`config.mk`:
```
export PLATFORM = asap7
export DESIGN_NAME = spart_driver_flat
export DESIGN_NICKNAME = d
export VERILOG_FILES = /design/src/rtl/spart_driver_if.sv /design/src/rtl/spart_driver.sv /design/src/flat_wrapper.sv
export SDC_FILE = /design/constraint.sdc
export NUM_CORES = 1
export LEC_CHECK = 0
export CORE_MARGIN = 1
export CORE_UTILIZATION = 65
export CORNER = TC
export CTS_BUF_LIST = BUFx8_ASAP7_75t_R BUFx16f_ASAP7_75t_R
export CTS_CLUSTER_DIAMETER = 25
export DETAILED_ROUTE_END_ITERATION = 12
export DONT_BUFFER_PORTS = 1
export PLACE_DENSITY = 0.84
export SLEW_MARGIN = 20
export SYNTH_ARGS = -nofsm -noshare
export SYNTH_HDL_FRONTEND = slang
export SYNTH_SLANG_ARGS = --single-unit
```
`constraint.sdc`:
```
# times in ps, capacitances in fF
create_clock -name clk -period 700 [get_ports clk]
set_input_delay 210 -clock clk [delete_from_list [all_inputs] [get_ports clk]]
set_output_delay 210 -clock clk [all_outputs]
set_load 3 [all_outputs]
```
`src/rtl/spart_driver_if.sv`:
```
// SPART processor-side bus: spart_driver is the master, the SPART is the slave.
// Also carries the SPART rda/tbr status lines that the driver polls.
interface spart_driver_if;
    logic       iocs;
    logic       iorw;
    logic [1:0] ioaddr;
    logic [7:0] bus_in;
    logic [7:0] bus_out;
    logic       bus_oe;
    logic       rda;
    logic       tbr;

    modport master (
        output iocs, iorw, ioaddr, bus_out, bus_oe,
        input  bus_in, rda, tbr
    );

    modport slave (
        input  iocs, iorw, ioaddr, bus_out, bus_oe,
        output bus_in, rda, tbr
    );
endinterface

```
`src/rtl/spart_driver.sv`:
```
// SPART echo driver: programs the baud divisor from br_cfg, then echoes received bytes through a FIFO.
// Optional: define SPART_DRIVER_CASE_FOLD_EN to upper-case 'a'..'z' before they enter the FIFO.
module spart_driver #(
    parameter int unsigned CLK_FREQ   = 50000000,
    parameter int unsigned FIFO_DEPTH = 8
) (
    input  logic           clk,
    input  logic           rst,
    input  logic [1:0]     br_cfg,
    spart_driver_if.master bus,
    output logic [7:0]     last_rx,
    output logic [3:0]     fifo_cnt
);

    localparam int unsigned PW = $clog2(FIFO_DEPTH);
    localparam int unsigned CW = PW + 1;

    localparam logic [15:0] DIV_4800  = 16'(CLK_FREQ / (16 * 4800) - 1);
    localparam logic [15:0] DIV_9600  = 16'(CLK_FREQ / (16 * 9600) - 1);
    localparam logic [15:0] DIV_19200 = 16'(CLK_FREQ / (16 * 19200) - 1);
    localparam logic [15:0] DIV_38400 = 16'(CLK_FREQ / (16 * 38400) - 1);

    typedef enum logic [2:0] {
        INIT_LO,
        INIT_HI,
        IDLE,
        RD,
        WR,
        GAP
    } state_t;

    state_t        state, state_d;
    state_t        ret_state, ret_d;

    logic [1:0]    cfg_s1, cfg_s2;
    logic [1:0]    cur_cfg;
    logic          reprog;
    logic          last_wr;

    logic [7:0]    mem [FIFO_DEPTH];
    logic [PW-1:0] wr_ptr, rd_ptr;
    logic [CW-1:0] count;
    logic          full, empty;
    logic          push, pop;
    logic          rd_ok, wr_ok;
    logic [7:0]    rx_byte;
    logic [7:0]    head;

    logic          iocs_c, iorw_c, oe_c;
    logic [1:0]    addr_c;
    logic [7:0]    out_c;

    function automatic logic [15:0] divisor(input logic [1:0] cfg);
        case (cfg)
            2'b00:   return DIV_4800;
            2'b01:   return DIV_9600;
            2'b10:   return DIV_19200;
            default: return DIV_38400;
        endcase
    endfunction

    // Deliberately unreset: the synchronizer keeps sampling br_cfg during reset,
    // so the first divisor write after release already uses the switch setting.
    always_ff @(posedge clk) begin
        cfg_s1 <= br_cfg;
        cfg_s2 <= cfg_s1;
    end

    always_ff @(posedge clk or negedge rst) begin
        if (!rst) begin
            cur_cfg <= '0;
        end else if (state == INIT_LO) begin
            cur_cfg <= cfg_s2;
        end
    end

    assign reprog = (cfg_s2 != cur_cfg);

`ifdef SPART_DRIVER_CASE_FOLD_EN
    assign rx_byte = (bus.bus_in >= 8'h61 && bus.bus_in <= 8'h7A) ? bus.bus_in - 8'h20 : bus.bus_in;
`else
    assign rx_byte = bus.bus_in;
`endif

    assign full     = (count == CW'(FIFO_DEPTH));
    assign empty    = (count == '0);
    assign head     = mem[rd_ptr];
    assign fifo_cnt = 4'(count);
    assign rd_ok    = bus.rda & ~full;
    assign wr_ok    = bus.tbr & ~empty;

    always_ff @(posedge clk) begin
        if (push) begin
            mem[wr_ptr] <= rx_byte;
        end
    end

    always_ff @(posedge clk or negedge rst) begin
        if (!rst) begin
            wr_ptr  <= '0;
            rd_ptr  <= '0;
            count   <= '0;
            last_rx <= '0;
        end else if (push) begin
            wr_ptr  <= wr_ptr + 1'b1;
            count   <= count + 1'b1;
            last_rx <= bus.bus_in;
        end else if (pop) begin
            rd_ptr  <= rd_ptr + 1'b1;
            count   <= count - 1'b1;
        end
    end

    always_ff @(posedge clk or negedge rst) begin
        if (!rst) begin
            state     <= INIT_LO;
            ret_state <= IDLE;
            last_wr   <= 1'b1;
        end else begin
            state     <= state_d;
            ret_state <= ret_d;
            if (push) begin
                last_wr <= 1'b0;
            end else if (pop) begin
                last_wr <= 1'b1;
            end
        end
    end

    always_comb begin
        state_d = state;
        ret_d   = ret_state;
        iocs_c  = 1'b0;
        iorw_c  = 1'b1;
        addr_c  = 2'b00;
        out_c   = 8'h00;
        oe_c    = 1'b0;
        push    = 1'b0;
        pop     = 1'b0;
        case (state)
            INIT_LO: begin
                iocs_c  = 1'b1;
                iorw_c  = 1'b0;
                oe_c    = 1'b1;
                addr_c  = 2'b10;
                out_c   = divisor(cfg_s2)[7:0];
                state_d = GAP;
                ret_d   = INIT_HI;
            end
            INIT_HI: begin
                iocs_c  = 1'b1;
                iorw_c  = 1'b0;
                oe_c    = 1'b1;
                addr_c  = 2'b11;
                out_c   = divisor(cur_cfg)[15:8];
                state_d = GAP;
                ret_d   = IDLE;
            end
            IDLE: begin
                // When both are eligible, the access opposite to the last one wins.
                if (reprog) begin
                    state_d = INIT_LO;
                end else if (rd_ok && (!wr_ok || last_wr)) begin
                    state_d = RD;
                end else if (wr_ok) begin
                    state_d = WR;
                end
            end
            RD: begin
                iocs_c  = 1'b1;
                push    = 1'b1;
                state_d = GAP;
                ret_d   = IDLE;
            end
            WR: begin
                iocs_c  = 1'b1;
                iorw_c  = 1'b0;
                oe_c    = 1'b1;
                out_c   = head;
                pop     = 1'b1;
                state_d = GAP;
                ret_d   = IDLE;
            end
            GAP: begin
                state_d = ret_state;
            end
            default: begin
                state_d = INIT_LO;
            end
        endcase
    end

    // Reset gates the decoded bus outputs directly so an access in flight is abandoned at once.
    assign bus.iocs    = rst & iocs_c;
    assign bus.iorw    = ~rst | iorw_c;
    assign bus.ioaddr  = rst ? addr_c : 2'b00;
    assign bus.bus_out = rst ? out_c : 8'h00;
    assign bus.bus_oe  = rst & oe_c;

endmodule

```
`src/flat_wrapper.sv`:
```
// flat-port wrapper written by rule: the top's interface ports become plain ports
module spart_driver_flat 
#(
    parameter int unsigned CLK_FREQ   = 50000000,
    parameter int unsigned FIFO_DEPTH = 8
)
  (clk, rst, br_cfg, last_rx, fifo_cnt, bus_iocs, bus_iorw, bus_ioaddr, bus_bus_out, bus_bus_oe, bus_bus_in, bus_rda, bus_tbr);
  spart_driver_if bus_i ();
  input  logic clk;
  input  logic rst;
  input  logic [1:0] br_cfg;
  output logic [7:0] last_rx;
  output logic [3:0] fifo_cnt;
  output wire logic [$bits(bus_i.iocs)-1:0] bus_iocs;
  output wire logic [$bits(bus_i.iorw)-1:0] bus_iorw;
  output wire logic [$bits(bus_i.ioaddr)-1:0] bus_ioaddr;
  output wire logic [$bits(bus_i.bus_out)-1:0] bus_bus_out;
  output wire logic [$bits(bus_i.bus_oe)-1:0] bus_bus_oe;
  input wire logic [$bits(bus_i.bus_in)-1:0] bus_bus_in;
  input wire logic [$bits(bus_i.rda)-1:0] bus_rda;
  input wire logic [$bits(bus_i.tbr)-1:0] bus_tbr;
  assign bus_iocs = bus_i.iocs;
  assign bus_iorw = bus_i.iorw;
  assign bus_ioaddr = bus_i.ioaddr;
  assign bus_bus_out = bus_i.bus_out;
  assign bus_bus_oe = bus_i.bus_oe;
  assign bus_i.bus_in = bus_bus_in;
  assign bus_i.rda = bus_rda;
  assign bus_i.tbr = bus_tbr;
  spart_driver #(.CLK_FREQ(CLK_FREQ), .FIFO_DEPTH(FIFO_DEPTH)) u_core (.clk(clk), .rst(rst), .br_cfg(br_cfg), .bus(bus_i), .last_rx(last_rx), .fifo_cnt(fifo_cnt));
endmodule
```
==> results_tabular.tex, run 1 <==
\begin{tabular}{lr}
\hline
Metric & Value \\
\hline
\multicolumn{2}{l}{\textbf{GRT}} \\
Vias in the first global route & 4048 \\
Sum of overflow across all layers after global routing & 0 \\
Global-route wire length before repair & just over 2 mm \\
GRT Util Overall & between 10 and 15\% \\
Largest net degree at the start of global routing & 36 \\
\multicolumn{2}{l}{\textbf{Pwr}} \\
Internal portion of total power & 0.483 mW \\
Power density over cell area & $\sim$11000 nW/um\^{}2 \\
Static Leak & roughly 54 nW \\
Worst vdd ir & 3600 uV \\
Part of the power in registers & around 44\% \\
Power share of the combinational group & between 40\% and 50\% \\
Clock Power Share & about an eighth \\
Psw & $\sim$0.27 mW \\
Proportion of total power due to net switching & 36.1\% \\
\multicolumn{2}{l}{\textbf{Timing}} \\
Final Hold Slack & between 40 and 50 ps \\
Actual slew at the worst max-slew pin & about 220 ps \\
Post-route minimum period & roughly 560 ps \\
Max-slew violation count & 0 \\
Worst slew slack as a fraction of its limit & 30.1\% \\
Endpoints failing hold & 0 \\
Highest Clock Rate & around 1800 MHz \\
Endpoints failing setup & 0 \\
Setup TNS after final layout & 0 ps \\
Fraction of the cycle the final worst path needs & $\sim$80\% \\
Layout Skew & about 3.5 ps \\
Setup repair after global routing missed its margin & false \\
\multicolumn{2}{l}{\textbf{CTS}} \\
Clock tree root buffer cell & BUFx8\_ASAP7\_75t\_R \\
Post-CTS resize count & 0 \\
Post-CTS setup buffer count & 0 \\
\# H-tree levels & 3 \\
Clock transition at the registers of the reported paths & between 15 and 20 ps \\
Number of CTS-inserted buffers & 9 \\
CTS hold repair buffers & 0 \\
Count of clock tree sinks & 94 \\
Skew-Pair Late Insertion Delay & approximately 56 ps \\
Maximum clock path buffer count & 2 \\
Clock tree from TritonCTS & done \\
\multicolumn{2}{l}{\textbf{Yosys}} \\
Area share of the largest cell type after synthesis & slightly below 30\% \\
Mean instance size in the synthesized netlist & $\sim$0.13 sq um \\
Yosys synthesis warning count & 1 \\
Post-Synthesis Cell Area & about 67 sq um \\
Distinct cell type count of the synthesized netlist & 34 \\
Post-synth top area cell & DFFHQNx1\_ASAP7\_75t\_R \\
Number of synthesized register bits & 94 \\
Commonest cells in the netlist & DFFHQNx1\_ASAP7\_75t\_R, INVx1\_ASAP7\_75t\_R, AO21x1\_ASAP7\_75t\_R \\
Most frequently used cell type in the post-synthesis netlist & DFFHQNx1\_ASAP7\_75t\_R \\
Number of standard cells after synthesis & 504 \\
Top\_reg\_cell synth & DFFHQNx1\_ASAP7\_75t\_R \\
Seq/Total Area, Yosys & 44.4\% \\
Leading cell types by total area after synthesis & DFFHQNx1\_ASAP7\_75t\_R, DFFASRHQNx1\_ASAP7\_75t\_R, OA21x2\_ASAP7\_75t\_R, AO21x1\_ASAP7\_75t\_R, AND2x2\_ASAP7\_75t\_R \\
Share of synthesized registers carrying an async set or reset & roughly 28\% \\
\multicolumn{2}{l}{\textbf{Worst setup path}} \\
FF-to-FF setup slack & approximately 210 ps \\
Maximum fanout along the worst path & 32 \\
Data required time of the critical path & $\sim$490 ps \\
Sort of element at the end of the critical path & primary output \\
CP Launch Type & primary input \\
Worst EP arrival & 348 ps \\
Setup Crit Path Kind & in -> out \\
\multicolumn{2}{l}{\textbf{Finish}} \\
Layout filler cell count & 536 \\
Layout cell share with drive strength beyond 1 & between 20\% and 30\% \\
Number of nets in the finished design & about 520 \\
Final antenna diode count & 0 \\
Area growth syn-to-layout & 3.12\% \\
Flip-flop and latch area & between 20 and 30 sq um \\
Area occupied by multi-input gates & 31.1 sq um \\
\multicolumn{2}{l}{\textbf{Place}} \\
Port bufs & 0 \\
Final weighted congestion in routability-driven placement & about 0.54 \\
HPWL after detailed placement & roughly 900 um \\
\multicolumn{2}{l}{\textbf{Routing}} \\
Residual antenna-violating net count after detailed routing & 0 \\
Remaining DRCs & 0 \\
Number of DRC markers in iteration 0 & $\sim$110 \\
Number of vias per cell after detailed routing & 7.42 \\
Total number of vias & 4342 \\
Routed length per instance & 2.22 um \\
Wire length reported by the detailed router & about 1.3 mm \\
Number of optimization iterations in the first detailed-route pass & 4 \\
\multicolumn{2}{l}{\textbf{Floorplan}} \\
Width of the die & around 12 um \\
Die Height & 12.1 um \\
Total number of placement rows & 37 \\
Core area & $\sim$100 sq um \\
Initial core utilization & 66.3\% \\
Number of I/O pins & 39 \\
Area enclosed by the die boundary & around 150 sq um \\
\multicolumn{2}{l}{\textbf{Outcome}} \\
Status & finished clean \\
\multicolumn{2}{l}{\textbf{Worst hold path}} \\
Worst min-delay path category & reg -> reg \\
\multicolumn{2}{l}{\textbf{Flow run}} \\
Number of max-cap violations & 0 \\
\hline
\end{tabular}
[routing by layer]
layer / global-route usage [%] / wire [um] / up-vias
M1: - / - / 1665
M2: 25.4 / 458 / 2358
M3: 22.4 / 646 / 285
M4: 3.92 / 166 / 34
M5: 2.72 / 29 / 0
M6: 0 / 0 / 0
M7: 0 / 0 / -
[path summary, 6_finish.rpt]
path / to / startpoint / cells after the start
worst max-delay path: bus_bus_out[1] / rst / 4
max in group asynchronous: u_core.ret_state[1] / rst / 0
worst max register to register: u_core.fifo_cnt[2] / u_core.state[0] / 8
min in group asynchronous: u_core.last_rx[6] / rst / 0
worst min-delay path: u_core.cfg_s2[1] / u_core.cfg_s1[1] / 1
worst min register to register: u_core.cfg_s2[1] / u_core.cfg_s1[1] / 1
[state kept, by name (all words and copies together) (netlist names), 2 cells and up]
signal	flops
u_core.cfg_s1	2
u_core.fifo_cnt	4
u_core.rd_ptr	3
u_core.ret_state	2
u_core.mem	64
u_core.last_rx	8
u_core.wr_ptr	3
u_core.state	3
u_core.cfg_s2	2
u_core.cur_cfg	2
[cell families (layout without fill, tap and decap cells)]
family | Yosys count | count (layout) | synth area share (%)
buf+inv | 99 | 81 | 9.04
simple gates | 151 | 151 | 20.8
flops | 94 | 94 | 44.4
compound gates | 149 | 149 | 23.3
other cells | 1 | 26 | 0.0654
fa+ha+maj | 1 | 1 | 0.305
xor+xnor | 9 | 9 | 2.16
[stage by stage]
stage / setup slack (ps) / std cells / utilization [%] / area [sq um] / power [mW]
5_1_grt: 139 / 585 / 68.4 / 69.0 / 0.781
3_3_place_gp: 147 / 569 / 66.4 / 67.0 / 0.654
6_report: 142 / 585 / 68.4 / 69.0 / 0.756
2_1_floorplan: 166 / 529 / - / 68.0 / 0.636
4_1_cts: 144 / 585 / 68.4 / 69.0 / 0.756
3_5_place_dp: 145 / 569 / 66.4 / 67.0 / 0.660
[cell usage in the layout (no fill, tap or decap)]
master                   netlist  routed
BUFx3_ASAP7_75t_R              6       1
AND5x1_ASAP7_75t_R             1       1
NAND2x1_ASAP7_75t_R           41      41
FAx1_ASAP7_75t_R               1       1
DFFHQNx1_ASAP7_75t_R          68      68
OR4x1_ASAP7_75t_R              8       8
OR5x1_ASAP7_75t_R              5       5
OA211x2_ASAP7_75t_R            4       4
AND2x2_ASAP7_75t_R            45      45
OAI21x1_ASAP7_75t_R            7       7
OAI22x1_ASAP7_75t_R            4       4
AND4x1_ASAP7_75t_R            10      10
AND5x2_ASAP7_75t_R             1       1
AO32x1_ASAP7_75t_R             5       5
TIEHIx1_ASAP7_75t_R            1      26
OA21x2_ASAP7_75t_R            52      52
INVx2_ASAP7_75t_R              1       4
AND3x1_ASAP7_75t_R            15      15
AO21x1_ASAP7_75t_R            56      56
AO221x1_ASAP7_75t_R            6       6
OR3x1_ASAP7_75t_R             13      13
AOI22x1_ASAP7_75t_R            6       6
NOR2x1_ASAP7_75t_R             4       4
OR2x2_ASAP7_75t_R              7       7
AOI221x1_ASAP7_75t_R           1       1
NAND2x2_ASAP7_75t_R            1       1
AOI21x1_ASAP7_75t_R            6       6
INVx3_ASAP7_75t_R              0       2
BUFx8_ASAP7_75t_R              0       9
INVx1_ASAP7_75t_R             63      65
XNOR2x2_ASAP7_75t_R            9       9
DFFASRHQNx1_ASAP7_75t_R       26      26
AO22x1_ASAP7_75t_R             2       2
[critical path: stages]
cell                 delay (ps)
INVx1_ASAP7_75t_R            17
OR3x1_ASAP7_75t_R            48
AO221x1_ASAP7_75t_R          42
OAI22x1_ASAP7_75t_R          26
[power groups by stage]
stage | registers, mW | logic [mW] | clock network, mW
2_1_floorplan | 0.317 | 0.319 | 0
3_3_place_gp | 0.337 | 0.316 | 0
3_5_place_dp | 0.339 | 0.321 | 0
4_1_cts | 0.334 | 0.322 | 0.100
5_1_grt | 0.339 | 0.336 | 0.106
6_report | 0.334 | 0.322 | 0.100
[cell type report]
| cell class | instances | area share (%) |
|---|---|---|
| Clock buffer | 9 | 2.28 |
| Tie cell | 26 | 1.65 |
| Timing Repair Buffer | 1 | 0.127 |
| Multi-Input combinational cell | 310 | 45.1 |
| Inverter | 64 | 4.08 |
| Clock inverter | 7 | 0.592 |
| Tap cell | 74 | 3.13 |
| Sequential cell | 94 | 43.0 |
(Power assumes the default switching activity.)
==> run 2: changes to the inputs <==
Settings changed: CORE_UTILIZATION 65 to 57, PLACE_DENSITY 0.84 to 0.78.
Clock period 700 ps to 510 ps, I/O delays scaled along.
==> results_tabular.tex, run 2 (same netlist as run 1, synthesis figures left out) <==
\begin{tabular}{lr}
\hline
Metric & Value \\
\hline
\multicolumn{2}{l}{\textbf{Finish}} \\
Final antenna diode count & 0 \\
Layout cell share with drive strength beyond 1 & a little over a quarter \\
Post-route cell area & 69.9 sq um \\
Final core utilization & about 60\% \\
Commonest cells after routing, fill and taps aside & DFFHQNx1\_ASAP7\_75t\_R, INVx1\_ASAP7\_75t\_R, AO21x1\_ASAP7\_75t\_R \\
Area growth syn-to-layout & 4.47\% \\
Number of flip-flops under the largest register name & 64 \\
Leading cell type in the layout, fill and taps excluded & DFFHQNx1\_ASAP7\_75t\_R \\
Register bank with the most flops & u\_core.mem \\
Number of nets in the finished design & between 500 and 600 \\
\multicolumn{2}{l}{\textbf{Worst hold path}} \\
Hold Path Stages & 1 \\
Worst min-delay path category & reg -> reg \\
\multicolumn{2}{l}{\textbf{GRT}} \\
Sum of overflow across all layers after global routing & 0 \\
Vias in the first global route & approximately 4100 \\
GRT Util Overall & under 10\% \\
Largest net degree at the start of global routing & 33 \\
Global-route wire length before repair & a little over 2 mm \\
\multicolumn{2}{l}{\textbf{Outcome}} \\
Status & finished clean \\
\multicolumn{2}{l}{\textbf{Floorplan}} \\
Initial core utilization & 58.8\% \\
Core area & 114 sq um \\
Width of the die & roughly 13 um \\
Area enclosed by the die boundary & $\sim$160 sq um \\
Number of I/O pins & 39 \\
Total number of placement rows & 39 \\
Die Height & 12.8 um \\
\multicolumn{2}{l}{\textbf{Worst setup path}} \\
Maximum fanout along the worst path & 29 \\
Setup Crit Path Kind & reg -> out \\
CP Launch Type & register \\
Depth of the most critical reg-to-reg path & 8 \\
Count of cell instances traversed by the critical path & 5 \\
Sort of element at the end of the critical path & primary output \\
Cell family with most CP delay & flip-flops \\
Cell-by-cell trace of the critical path & INVx1, BUFx3, AO21x1, AOI22x1, AO32x1 \\
Peak per-stage delay on the critical path & roughly 100 ps \\
Worst EP arrival & $\sim$340 ps \\
Data required time of the critical path & about 360 ps \\
Sum of buffers and inverters on the critical path & 2 \\
Worst path slowest cell & DFFASRHQNx1\_ASAP7\_75t\_R \\
\multicolumn{2}{l}{\textbf{CTS}} \\
Post-CTS setup buffer count & 0 \\
Clock transition at the registers of the reported paths & $\sim$17 ps \\
CTS hold repair buffers & 0 \\
Maximum clock path buffer count & 2 \\
Count of clock tree sinks & 94 \\
Clock tree from TritonCTS & done \\
Skew-Pair Late Insertion Delay & about 55 ps \\
\# H-tree levels & 3 \\
Clock tree root buffer cell & BUFx8\_ASAP7\_75t\_R \\
Number of CTS-inserted buffers & 9 \\
Post-CTS resize count & 0 \\
\multicolumn{2}{l}{\textbf{Routing}} \\
Wire length reported by the detailed router & roughly 1.3 mm \\
Number of vias per cell after detailed routing & between 7 and 8 \\
Number of DRC markers in iteration 0 & about 120 \\
Routed length per instance & between 2 and 2.5 um \\
Remaining DRCs & 0 \\
Total number of vias & about 4400 \\
Residual antenna-violating net count after detailed routing & 0 \\
Number of optimization iterations in the first detailed-route pass & 4 \\
\multicolumn{2}{l}{\textbf{Timing}} \\
Setup TNS after final layout & 0 ps \\
Max-slew violation count & 0 \\
Endpoints failing hold & 0 \\
Worst slew slack as a fraction of its limit & approximately 47\% \\
Actual slew at the worst max-slew pin & between 150 and 200 ps \\
Fraction of the cycle the final worst path needs & $\sim$96\% \\
Highest Clock Rate & 2050 MHz \\
Endpoints failing setup & 0 \\
Layout Skew & 3.18 ps \\
Post-route minimum period & between 400 and 500 ps \\
Setup repair after global routing missed its margin & false \\
\multicolumn{2}{l}{\textbf{Place}} \\
HPWL after detailed placement & 909 um \\
Final weighted congestion in routability-driven placement & $\sim$0.56 \\
Port bufs & 0 \\
Placed Area & between 60 and 70 sq um \\
\multicolumn{2}{l}{\textbf{Pwr}} \\
Worst vdd ir & a little over 8000 uV \\
Power density over cell area & 15200 nW/um\^{}2 \\
Static Leak & approximately 55 nW \\
\multicolumn{2}{l}{\textbf{Flow run}} \\
Number of max-cap violations & 0 \\
\hline
\end{tabular}
run 2: where the power goes:
part | internal, mW | switching, mW
logic | 0.230 | 0.221
clock network | 0.0821 | 0.0732
registers | 0.373 | 0.0796
run 2: cell type report:
cell class,instances,area [sq um]
tap,78,2.27
multi-input combinational,310,31.1
sequential,94,29.7
timing repair buffer,5,0.496
tie,26,1.14
clock inverter,4,0.262
clock buffer,12,2.10
inverter,64,2.81
fill,571,43.8
run 2: final timing paths:
check | startpoint | endpoint | slack [ps]
max | u_core.rd_ptr[0] | bus_bus_out[4] | 22
min | u_core.cfg_s1[0] | u_core.cfg_s2[0] | 43
max reg2reg | u_core.state[0] | u_core.fifo_cnt[2] | 138
min reg2reg | u_core.cfg_s1[0] | u_core.cfg_s2[0] | 43
max in group asynchronous | rst | u_core.ret_state[1] | 410
min in group asynchronous | rst | u_core.last_wr | 72
run 2: layer usage:
layer,global-route usage (%),routed length (um),vias up
M7,0,0,-
M2,21.7,464,2376
M4,4.83,169,33
M3,19.5,625,271
M6,0,0,0
M5,2.11,28,0
M1,-,-,1673
run 2: through the flow:
step	worst slack [ps]	hold WS, ps	instances	power (mW)
2_1_floorplan	89.9	42.4	529	0.873
3_3_place_gp	71.2	42.9	577	0.904
3_5_place_dp	70.7	43.2	577	0.909
4_1_cts	26.2	43.3	593	1.06
5_1_grt	8.83	44.7	593	1.09
6_report	21.8	43.2	593	1.06
